## src/rtl/seq_pattern_tx.sv

```systemverilog
// ---------------------------------------------------------------------------
// seq_pattern_tx
//   Serial frame transmitter. On an accepted start, the block sends an 8-bit
//   sync word MSB-first, followed by the 8-bit payload latched at start,
//   MSB-first. When SEQ_TX_PARITY_EN is defined, it then sends one even-parity
//   bit (XOR of the latched payload).
//
//   Optional feature macro: SEQ_TX_PARITY_EN (adds the parity bit; frame 17 bits)
//   Default build:          no parity (frame 16 bits)
//
// Ports
//   clk      in   single clock, rising edge
//   rst      in   synchronous active-high reset
//   start    in   frame request, honoured only while idle (busy=0)
//   payload  in   [7:0] frame data, captured on an accepted start
//   dataout  out  registered serial bit
//   valid    out  registered, high while dataout carries a frame bit
//   busy     out  registered, high for every frame bit
//   done     out  registered one-cycle pulse in the cycle after the last bit
//
// Parameters
//   SYNC_WORD  sync pattern sent at the head of every frame
//
// State table
//   state    | meaning
//   ---------+-----------------------------------------------------
//   S_IDLE   | no frame; outputs low; start accepted here
//   S_SYNC   | dataout = SYNC_WORD[idx], idx counts 7 down to 0
//   S_DATA   | dataout = latched payload[idx], idx counts 7 down to 0
//   S_PARITY | dataout = ^latched payload (SEQ_TX_PARITY_EN only)
// ---------------------------------------------------------------------------
module seq_pattern_tx #(
  parameter logic [7:0] SYNC_WORD = 8'b10110101
) (
  input  logic       clk,
  input  logic       rst,
  input  logic       start,
  input  logic [7:0] payload,
  output logic       dataout,
  output logic       valid,
  output logic       busy,
  output logic       done
);

  localparam logic [1:0] S_IDLE   = 2'd0;
  localparam logic [1:0] S_SYNC   = 2'd1;
  localparam logic [1:0] S_DATA   = 2'd2;
`ifdef SEQ_TX_PARITY_EN
  localparam logic [1:0] S_PARITY = 2'd3;
`endif

  logic [1:0] state_q, state_d;
  logic [2:0] idx_q,   idx_d;
  logic [7:0] pl_q,    pl_d;
  logic       dout_q,  dout_d;
  logic       valid_q, valid_d;
  logic       busy_q,  busy_d;
  logic       done_q,  done_d;

  // Next-state logic. The state and index describe the bit that goes on
  // dataout in the following cycle. This gives one cycle of latency from the
  // start edge and keeps every output a plain flop.
  always_comb begin
    state_d = state_q;
    idx_d   = idx_q;
    pl_d    = pl_q;
    done_d  = 1'b0;

    case (state_q)
      S_IDLE: begin
        if (start) begin
          state_d = S_SYNC;
          idx_d   = 3'd7;
          pl_d    = payload;
        end
      end

      // The index wraps from 0 to 7 on the same edge that moves SYNC to DATA.
      S_SYNC: begin
        idx_d = idx_q - 3'd1;
        if (idx_q == 3'd0) begin
          state_d = S_DATA;
        end
      end

      S_DATA: begin
        idx_d = idx_q - 3'd1;
        if (idx_q == 3'd0) begin
`ifdef SEQ_TX_PARITY_EN
          state_d = S_PARITY;
          idx_d   = 3'd0;
`else
          state_d = S_IDLE;
          idx_d   = 3'd0;
          done_d  = 1'b1;
`endif
        end
      end

`ifdef SEQ_TX_PARITY_EN
      S_PARITY: begin
        state_d = S_IDLE;
        idx_d   = 3'd0;
        done_d  = 1'b1;
      end
`endif

      default: begin
        state_d = S_IDLE;
        idx_d   = 3'd0;
      end
    endcase
  end

  // Output decode from the next state, so the registered outputs line up
  // with the state they describe.
  always_comb begin
    dout_d  = 1'b0;
    valid_d = 1'b1;

    case (state_d)
      S_SYNC:   dout_d = SYNC_WORD[idx_d];
      S_DATA:   dout_d = pl_d[idx_d];
`ifdef SEQ_TX_PARITY_EN
      S_PARITY: dout_d = ^pl_d;
`endif
      default:  valid_d = 1'b0;
    endcase

    busy_d = valid_d;
  end

  always_ff @(posedge clk) begin
    if (rst) begin
      state_q <= S_IDLE;
      idx_q   <= 3'd0;
      pl_q    <= 8'd0;
      dout_q  <= 1'b0;
      valid_q <= 1'b0;
      busy_q  <= 1'b0;
      done_q  <= 1'b0;
    end else begin
      state_q <= state_d;
      idx_q   <= idx_d;
      pl_q    <= pl_d;
      dout_q  <= dout_d;
      valid_q <= valid_d;
      busy_q  <= busy_d;
      done_q  <= done_d;
    end
  end

  assign dataout = dout_q;
  assign valid   = valid_q;
  assign busy    = busy_q;
  assign done    = done_q;

endmodule

```

## config.mk

```make
export PLATFORM = ihp-sg13g2
export DESIGN_NAME = seq_pattern_tx
export DESIGN_NICKNAME = d
export VERILOG_FILES = /design/src/rtl/seq_pattern_tx.sv
export SDC_FILE = /design/constraint.sdc
export NUM_CORES = 1
export LEC_CHECK = 0
export CORE_MARGIN = 24
export CORE_UTILIZATION = 40
export CTS_CLUSTER_SIZE = 6
export DETAILED_ROUTE_END_ITERATION = 16
export DONT_BUFFER_PORTS = 1
export MAX_ROUTING_LAYER = Metal4
export PLACE_DENSITY = 0.52
export SLEW_MARGIN = 20
export SYNTH_ARGS = -nofsm -noshare
export SYNTH_HDL_FRONTEND = slang
export SYNTH_SLANG_ARGS = --single-unit
```

## constraint.sdc

```tcl
create_clock -name clk -period 2.9 [get_ports clk]
set_input_delay 0.87 -clock clk [delete_from_list [all_inputs] [get_ports clk]]
set_output_delay 0.87 -clock clk [all_outputs]
set_load 0.005 [all_outputs]
```

==> results.cfg, run 1 <==
[route]
ratio_of_routed_vias_to_standard_cells = 5.84
dr_wl_metal3_um = 1140
mean_routed_wirelength_per_cell_um = 24.4
detail_route.wirelength.metal2_um = 1520
metal4RoutedLength_um = 71
drt_pre_antenna_iters = 4
detail_route.drc_violations = 0
drt_iter0_markers = 87
antenna_violating_nets_post_route = 0
finalWirelength_um = 2740
routed-via-count = 654

[global_routing]
grt_max_degree = 17
gr-total-overflow = 0
grtUsageTotal_pct = 4.78
grt_first_pass_wirelength_um = 4570
number_of_antenna_violations_at_the_first_check_in_global_routing = 0
first_global_vias = 704

[worst_setup_path]
criticalPathCategory = input port to flip-flop
worst_ep_arrival_time_ns = 1.86
timing.critical_path.slowest_cell_delay_ns = 0.22
cell_chain_critical_path = and2_1 > buf_1 > mux2_1 > or2_2 > a221oi_1 > or4_1 > a221oi_1
worst-path-max-fanout = 7
critical_path.startpoint_type = input port
cp_common_cell = a221oi_1
timing.critical_path.required_ns = 2.96
timing.critical_path.slowest_stage_cell = mux2_1
setup.worst_path.end_class = flip-flop

[cts]
worst_skew_pair_later_pin_latency_ns = 0.18
ctsHtreeMaxLevel = 2
clkTransAtPathRegs_ns = 0.05
cts.root.buffer_cell = buf_2
cts_resized = 0
cts_hold_repair.buffers = 0
maximum_buffer_depth_of_the_clock_tree = 2
tritoncts.num_buffers = 5
cts_post_setup_buffers_inserted = 0
clkSinkCount = 16
clock_tree_from_tritoncts = built

[synth]
yosys-top-cells-count = 16 x dfrbpq_1, 11 x nor2_1, 11 x nor2b_1
most_frequent_cell_after_synthesis = dfrbpq_1
post_synth_inst_count = 94
yosys_warnings = 1
post_synth_main_area_contributors = dfrbpq_1 48%, mux2_1 10%, nor2b_1 6.1%, nor2_1 4.9%, a21oi_1 2.8%
synthDistinctLibCells = 26
yosys_register_bits = 16
synthFlopType = dfrbpq_1
mappedNetlistArea_mm2 = 0.00164
synth_top_area_share_pct = 47.9
proportion_of_synthesized_chip_area_in_sequential_cells_pct = 47.9
synthesis.area_per_instance_um2 = 17.4
yosysTopAreaCell = dfrbpq_1

[floorplan]
ports_placed_on_the_boundary = 15
tapcell.inserted = 0
initial_utilization_pct = 42.4
floorplan.core_area_mm2 = 0.00386
row_count = 16
die_w_um = 112
die_height_um = 112
design.die.area_mm2 = 0.0125

[flow_run]
max_cap_violations = 0

[layout]
final_cells = 112
nFillCells = 238
multi_input_area_um2 = 757
final_nets = 125
area.growth.synth_to_final_pct = 6.65
n_antenna_cell = 0
final_layout_size_suffix_gt1_share_pct = 7.14
layout.area.seq_um2 = 784

[pwr]
power_density_mw_per_mm2 = 295
p_leak_nw = 137
vdd_ir_drop_max_mv = 1.66

[place]
place_congestion = 0.585
detailed_place_hpwl_um = 2130
port_buffers = 0
placed_cells = 107

[timing]
setup_tns_ns = 0
slew_viol_final = 0
final-setup-viol-count = 0
fin_crit_ns = 1.81
layout_worst_path_cycle_share_pct = 62.2
worst-slew-pin-transition_ns = 0.294
max_clock_skew_ns = 0.00483
fmaxAchievable_mhz = 554
worst_slew_margin_rel_pct = 88.3
final_hold_viol_count = 0
rsz0062_at_grt = false
fanout_violations = 0

[min_path]
holdCritPathClass = flip-flop to flip-flop

[run_status]
outcome = complete, no violations
worst max-delay path, delay by kind of cell:
kind                   cells  cell delay, ns
buffers and inverters      1            0.20
AO/OA/AOI/OAI              2            0.22
multiplexers               1            0.22
AND/OR/NAND/NOR            3            0.36
area by class of cell:
class                   instances  area share [%]
clock buffers                   5            2.60
inverters                       4            1.25
multi-input cells              68            43.3
flip-flops and latches         16            44.9
tie cells                      16            6.65
repair buffers                  3            1.25
cells in the final DEF, fill, tap and decap left out:
cell / instances
a22oi_1: 1
o21ai_1: 4
nand2b_1: 3
a21oi_1: 5
or3_1: 2
a221oi_1: 3
nor2_1: 11
nor3_1: 3
xnor2_1: 1
nor4_1: 1
mux4_1: 1
or2_2: 2
nor3_2: 1
or4_1: 1
inv_1: 4
buf_2: 5
buf_1: 3
nand2_1: 2
a21o_1: 1
dfrbpq_1: 16
tiehi: 16
or2_1: 2
and2_1: 4
nor2b_1: 11
mux2_1: 9
state kept, by name (all words and copies together), names as in the netlist:
register / flops
idx_q: 3
state_q: 2
done: 1
dataout: 1
pl_q: 8
busy: 1
path summary, 6_finish.rpt:
kind,from,endpoint,slack (ns),cells after the start
min reg2reg,pl_q[2],pl_q[2],0.39,2
min,pl_q[2],pl_q[2],0.39,2
max reg2reg,state_q[1],dataout,1.33,9
max,start,dataout,1.09,7
metrics by stage:
stage | power, mW | utilization, % | area (um^2) | hold slack, ns | setup slack [ns]
after floorplan | 0.428 | - | 1750 | 0.363 | 1.12
after global placement | 0.438 | 44.0 | 1700 | 0.375 | 0.916
after detailed placement | 0.438 | 44.0 | 1700 | 0.382 | 0.907
after CTS | 0.519 | 45.2 | 1750 | 0.397 | 1.10
after global routing | 0.544 | 45.2 | 1750 | 0.406 | 1.00
final | 0.514 | 45.2 | 1750 | 0.393 | 1.09
cells by family after synthesis:
kind of cell	after synthesis	share of synthesized area, %
AND/OR/NAND/NOR	43	23.9
flip-flops	16	47.9
multiplexers	10	12.3
buffers and inverters	9	5.43
AO/OA/AOI/OAI	14	9.09
other	1	0.443
XOR/XNOR	1	0.887
layer usage:
metal	part of all wire (%)	up-vias	track usage (%)
Metal1	-	354	-
Metal3	42	14	4.96
Metal5	0	-	-
Metal2	56	286	9.31
Metal4	2.6	0	0
report_power, final:
| group | internal [mW] | switching (mW) |
|---|---|---|
| Sequential | 0.325 | 0.0129 |
| Combinational | 0.0517 | 0.0447 |
| Clock | 0.0341 | 0.0464 |
(Power assumes the default switching activity.)
==> run 2: changes to the inputs <==
- ABC_AREA: not set -> 1
- CORE_AREA: not set -> 24 24 87 90
- CORE_MARGIN: 24 -> not set
- CORE_UTILIZATION: 40 -> not set
- DIE_AREA: not set -> 0 0 111 114
- PLACE_DENSITY: 0.52 -> 0.51
- clock period: 2.9 -> 1.8 ns (I/O delays scaled with it)
==> run 2 against run 1 <==
  * Flip-flop and latch count is the same
  * Worst hold slack got worse by 0.086 ns
  * Combinational power rose by 65%
  * Highest routed layer unchanged
  * Largest power group unchanged
  * Critical endpoint unchanged
  * Via count up 1.2%
  * Synthesized cell count rose by 8.5%
  * Setup slack worse by 0.55 ns
==> results.cfg, run 2 <==
[run_status]
outcome = complete, no violations

[route]
drt_pre_antenna_iters = 4
ratio_of_routed_vias_to_standard_cells = 5.47
detail_route.drc_violations = 0
antenna_violating_nets_post_route = 0
drt_iter0_markers = 23
mean_routed_wirelength_per_cell_um = 20.4
routed-via-count = 662
finalWirelength_um = 2470

[timing]
fanout_violations = 0
rsz0062_at_grt = false
slew_viol_final = 0
setup_tns_ns = 0
max_clock_skew_ns = 0.00423
fin_crit_ns = 1.26
worst_slew_margin_rel_pct = 90.0
layout_setup_ws_ns = 0.540
worst-slew-pin-transition_ns = 0.251
layout_worst_path_cycle_share_pct = 70.0
final_hold_viol_count = 0
final-setup-viol-count = 0
fmaxAchievable_mhz = 794
fin_hold_ws_ns = 0.306

[global_routing]
first_global_vias = 642
grt_max_degree = 16
grt_first_pass_wirelength_um = 3920
gr-total-overflow = 0
grtUsageTotal_pct = 4.16
number_of_antenna_violations_at_the_first_check_in_global_routing = 0

[worst_setup_path]
cp_common_cell = nand3_1
worst_ep_arrival_time_ns = 1.32
criticalPathCategory = input port to flip-flop
cell_chain_critical_path = nand2_2 > buf_1 > o21ai_1 > nand3_1 > nand3_1 > nand3_1 > nand3_1 > a21oi_2
critical_path.startpoint_type = input port
timing.critical_path.required_ns = 1.86
worst-path-max-fanout = 8
timing.critical_path.slowest_stage_cell = o21ai_1
setup.worst_path.end_class = flip-flop
timing.critical_path.slowest_cell_delay_ns = 0.18

[place]
place_congestion = 0.609
port_buffers = 0
detailed_place_hpwl_um = 1980
place_ws_ns = 0.341
postPlaceCellArea_mm2 = 0.00162

[layout]
n_antenna_cell = 0
registers.top_by_ff_count = pl_q
reg_top3 = pl_q x8, idx_q x3, state_q x2
layout_common_cells = 16 x dfrbpq_1, 16 x tiehi, 13 x o21ai_1, 13 x nor2_1, 11 x nand3_1
final_layout_size_suffix_gt1_share_pct = 11.6
postLayoutCellArea_mm2 = 0.00166
flip_flop_count_of_the_largest_register_all_copies_and_words_added = 8
final_nets = 134
area.growth.synth_to_final_pct = 8.52

[synth]
yosysTopAreaCell = dfrbpq_1
post_synth_inst_count = 102
most_frequent_cell_after_synthesis = dfrbpq_1
yosys-top-cells-count = 16 x dfrbpq_1, 13 x nor2_1, 13 x o21ai_1
proportion_of_synthesized_chip_area_in_sequential_cells_pct = 51.1
post_synth_main_area_contributors = dfrbpq_1 51%, o21ai_1 7.7%, nand3_1 6.5%, nor2_1 6.2%, nand2b_1 5.3%
synthDistinctLibCells = 18
yosys_warnings = 1
synthFlopType = dfrbpq_1
yosys_register_bits = 16
mappedNetlistArea_mm2 = 0.00153
synth_top_area_share_pct = 51.1
synthesis.area_per_instance_um2 = 15.0

[cts]
cts_post_setup_buffers_inserted = 0
clkSinkCount = 16
cts_hold_repair.buffers = 0
ctsHtreeMaxLevel = 2
worst_skew_pair_later_pin_latency_ns = 0.18
tritoncts.num_buffers = 5
clkTransAtPathRegs_ns = 0.05
clock_tree_from_tritoncts = built
cts_resized = 0
cts.root.buffer_cell = buf_2
maximum_buffer_depth_of_the_clock_tree = 2

[floorplan]
design.die.area_mm2 = 0.0127
die_height_um = 114
die_w_um = 111
tapcell.inserted = 0
initial_utilization_pct = 40.3
row_count = 16
floorplan.core_area_mm2 = 0.00380
ports_placed_on_the_boundary = 15

[pwr]
p_leak_nw = 137
power_density_mw_per_mm2 = 495
vdd_ir_drop_max_mv = 2.01

[min_path]
holdCritPathClass = flip-flop to flip-flop

[flow_run]
max_cap_violations = 0
[run 2: power breakdown]
part	internal (mW)	total, mW	switching [mW]
clock network	0.0548	0.126	0.0715
logic	0.0565	0.159	0.102
registers	0.528	0.539	0.0111
[run 2: area by class of cell]
class / instances / area [um^2]
multi-input combinational: 72 / 650
clock buffer: 5 / 45.4
fill: 243 / 2140
inverter: 10 / 54.4
tie: 16 / 116
sequential: 16 / 784
timing repair buffer: 2 / 14.5
[run 2: routing by layer]
layer | track usage (%) | vias to the layer above | routed length (um)
Metal5 | - | - | 0
Metal4 | 0 | 0 | 74
Metal3 | 5.31 | 13 | 1280
Metal2 | 6.75 | 284 | 1120
Metal1 | - | 365 | -
[run 2: cells by family (layout without fill, tap and decap cells)]
logic type | Yosys count | after routing | synth area share (%)
buffers and inverters | 13 | 17 | 6.04
other | 1 | 16 | 0.473
flip-flops | 16 | 16 | 51.1
AO/OA/AOI/OAI | 21 | 21 | 13.4
XOR/XNOR | 1 | 1 | 0.947
AND/OR/NAND/NOR | 50 | 50 | 28.0
[run 2: metrics by stage]
stage          utilization (%)  total power [mW]  cells
2_1_floorplan                -             0.678    117
3_3_place_gp              42.6             0.703    116
3_5_place_dp              42.6             0.704    116
4_1_cts                   43.8             0.833    121
5_1_grt                   43.8             0.873    121
6_report                  43.8             0.824    121
[run 2: path summary, 6_finish.rpt]
check | startpoint | end | slack, ns | cells after the start
setup / recovery | start | dataout | 0.54 | 8
hold / removal | state_q[0] | done | 0.31 | 1
setup reg to reg | state_q[0] | dataout | 0.54 | 9
hold reg to reg | state_q[0] | done | 0.31 | 1
[run 2: worst max-delay path, delay by kind of cell]
kind	cells	cell delay [ns]
buf+inv	1	0.16
compound gates	2	0.23
simple gates	5	0.40
==> run 3: changes to the inputs <==
- PLACE_DENSITY: 0.51 -> 0.53
- clock period: 1.8 -> 1.1 ns (I/O delays scaled with it)
==> run 3 against run 2 <==
  * The run now ends with negative setup slack unresolved
  * Clock-buffer cell count unchanged
  * Die area unchanged
  * Worst hold slack worse by 0.12 ns
  * First-iteration DRC count up 65%
  * Global-route usage up 0.11 points
  * Cell count up 21%
  * Final area up 16%
  * Critical path type is now flip-flop to flip-flop
  * Largest power group unchanged
  * Highest routed layer unchanged
==> results.cfg, run 3 (synthesis gave the netlist of run 2 again) <==
[worst_setup_path]
criticalPathCategory = flip-flop to flip-flop
setup.worst_path.end_class = flip-flop
cp_common_cell = nand3_1
worst_ep_arrival_time_ns = 1.19
timing.critical_path.slowest_stage_cell = dfrbpq_2
cell_chain_critical_path = nor2_2 > nand2_2 > buf_8 > o21ai_1 > nand3_1 > nand3_1 > nand3_1 > nand3_1 > a21oi_2
timing.critical_path.slowest_cell_delay_ns = 0.20
worst-path-max-fanout = 8
critical_path.startpoint_type = flip-flop
timing.critical_path.required_ns = 1.17

[timing]
layout_worst_path_cycle_share_pct = 102
final_hold_viol_count = 0
final-setup-viol-count = 1
fanout_violations = 0
fmaxAchievable_mhz = 894
max_clock_skew_ns = 0.00225
fin_crit_ns = 1.12
setup_tns_ns = -0.0189
worst-slew-pin-transition_ns = 0.150
worst_slew_margin_rel_pct = 94.0
slew_viol_final = 0
fin_hold_ws_ns = 0.191
layout_setup_ws_ns = -0.0189
rsz0062_at_grt = true

[min_path]
holdCritPathClass = input port to flip-flop

[pwr]
internal_power_mw = 1.12
power_frac_clock_pct = 14.7
switching_share_pct = 23.1
p_leak_nw = 125
net-switching-power_mw = 0.337
reg_power_share_pct = 60.5
vdd_ir_drop_max_mv = 6.07
pwr-share-comb_pct = 24.8
power_density_mw_per_mm2 = 755

[route]
dr_wl_metal3_um = 1180
detail_route.wirelength.metal2_um = 1390
drt_iter0_markers = 38
finalWirelength_um = 2630
mean_routed_wirelength_per_cell_um = 18.0
metal4RoutedLength_um = 68
detail_route.drc_violations = 0
drt_pre_antenna_iters = 4
routed-via-count = 733
antenna_violating_nets_post_route = 0
ratio_of_routed_vias_to_standard_cells = 5.02

[layout]
reg_top3 = pl_q x8, idx_q x3, state_q x2
most_frequent_standard_cell_in_the_layout_excluding_fill_and_tap_cells = buf_1
flip_flop_count_of_the_largest_register_all_copies_and_words_added = 8
layout_common_cells = 22 x buf_1, 16 x tiehi, 14 x dfrbpq_1
final_nets = 159
final_layout_size_suffix_gt1_share_pct = 18.5
n_antenna_cell = 0
area.growth.synth_to_final_pct = 25.9
registers.top_by_ff_count = pl_q

[floorplan]
floorplan.core_area_mm2 = 0.00380
tapcell.inserted = 0
die_w_um = 111
ports_placed_on_the_boundary = 15
die_height_um = 114
row_count = 16
initial_utilization_pct = 40.3
design.die.area_mm2 = 0.0127

[cts]
clock_tree_from_tritoncts = built
maximum_buffer_depth_of_the_clock_tree = 2
ctsHtreeMaxLevel = 2
cts_hold_repair.buffers = 0
tritoncts.num_buffers = 5
worst_skew_pair_later_pin_latency_ns = 0.18
clkTransAtPathRegs_ns = 0.05
clkSinkCount = 16
cts.root.buffer_cell = buf_2

[place]
detailed_place_hpwl_um = 1920
place_ws_ns = -0.0595
place_congestion = 0.586
port_buffers = 0

[run_status]
failed_checks = negative setup slack
outcome = finished, violations left

[global_routing]
number_of_antenna_violations_at_the_first_check_in_global_routing = 0
grtUsageTotal_pct = 4.27
grt_first_pass_wirelength_um = 4050
gr-total-overflow = 0
first_global_vias = 724
grt_max_degree = 16

[flow_run]
max_cap_violations = 0
-- run 3: cell count changes in the layout (fill, tap and decap cells not counted), moves of 2 or more --
cell,previous run,this run
buf_1,2,22
buf_8,0,3
a21oi_1,5,3
a21oi_2,2,4
dfrbpq_1,16,14
dfrbpq_2,0,2
nand2_1,8,6
nand2_2,5,7
-- run 3: through the flow --
stage	instance area [um^2]	util (%)	std cells	total power, mW
CTS	1850	48.8	140	1.43
global route	1930	50.8	146	1.54
detailed placement	1740	45.7	129	1.19
finish	1930	50.8	146	1.46
global placement	1740	45.7	129	1.19
floorplan	1640	-	117	1.11
-- run 3: layout make-up --
class,instances,area [um^2]
inverter,10,56.2
clock buffer,5,45.4
sequential,16,787
tie,16,116
fill,232,1870
multi-input combinational,72,671
timing repair buffer,27,254
-- run 3: what timing repair did --
action	CTS	global route
endpoints found under the setup margin	1	2
resized for setup	6	6
setup buffers	6	6
pin swaps	9	10
-- run 3: power by group through the flow --
stage | combinational (mW) | sequential [mW] | clock, mW
finish | 0.362 | 0.882 | 0.214
global route | 0.403 | 0.884 | 0.252
CTS | 0.329 | 0.883 | 0.220
detailed placement | 0.299 | 0.892 | 0
global placement | 0.299 | 0.891 | 0
floorplan | 0.222 | 0.888 | 0
-- run 3: routing by layer --
layer / global-route usage, % / part of all wire (%)
Metal5: - / 0
Metal2: 7.02 / 53
Metal3: 5.40 / 45
Metal4: 0 / 2.6
-- run 3: final timing paths --
path,startpoint,endpoint,slack (ns),depth (start not counted)
worst max-delay path,state_q[1],dataout,-0.02,9
worst min-delay path,rst,state_q[1],0.19,1
worst max register to register,state_q[1],dataout,-0.02,9
worst min register to register,state_q[0],done,0.27,1
-- run 3: critical path, delay by kind of cell, from the launching register on --
kind            cells  cell delay (ns)
buf+inv             1             0.12
flops               1             0.20
compound gates      2             0.17
simple gates        6             0.52
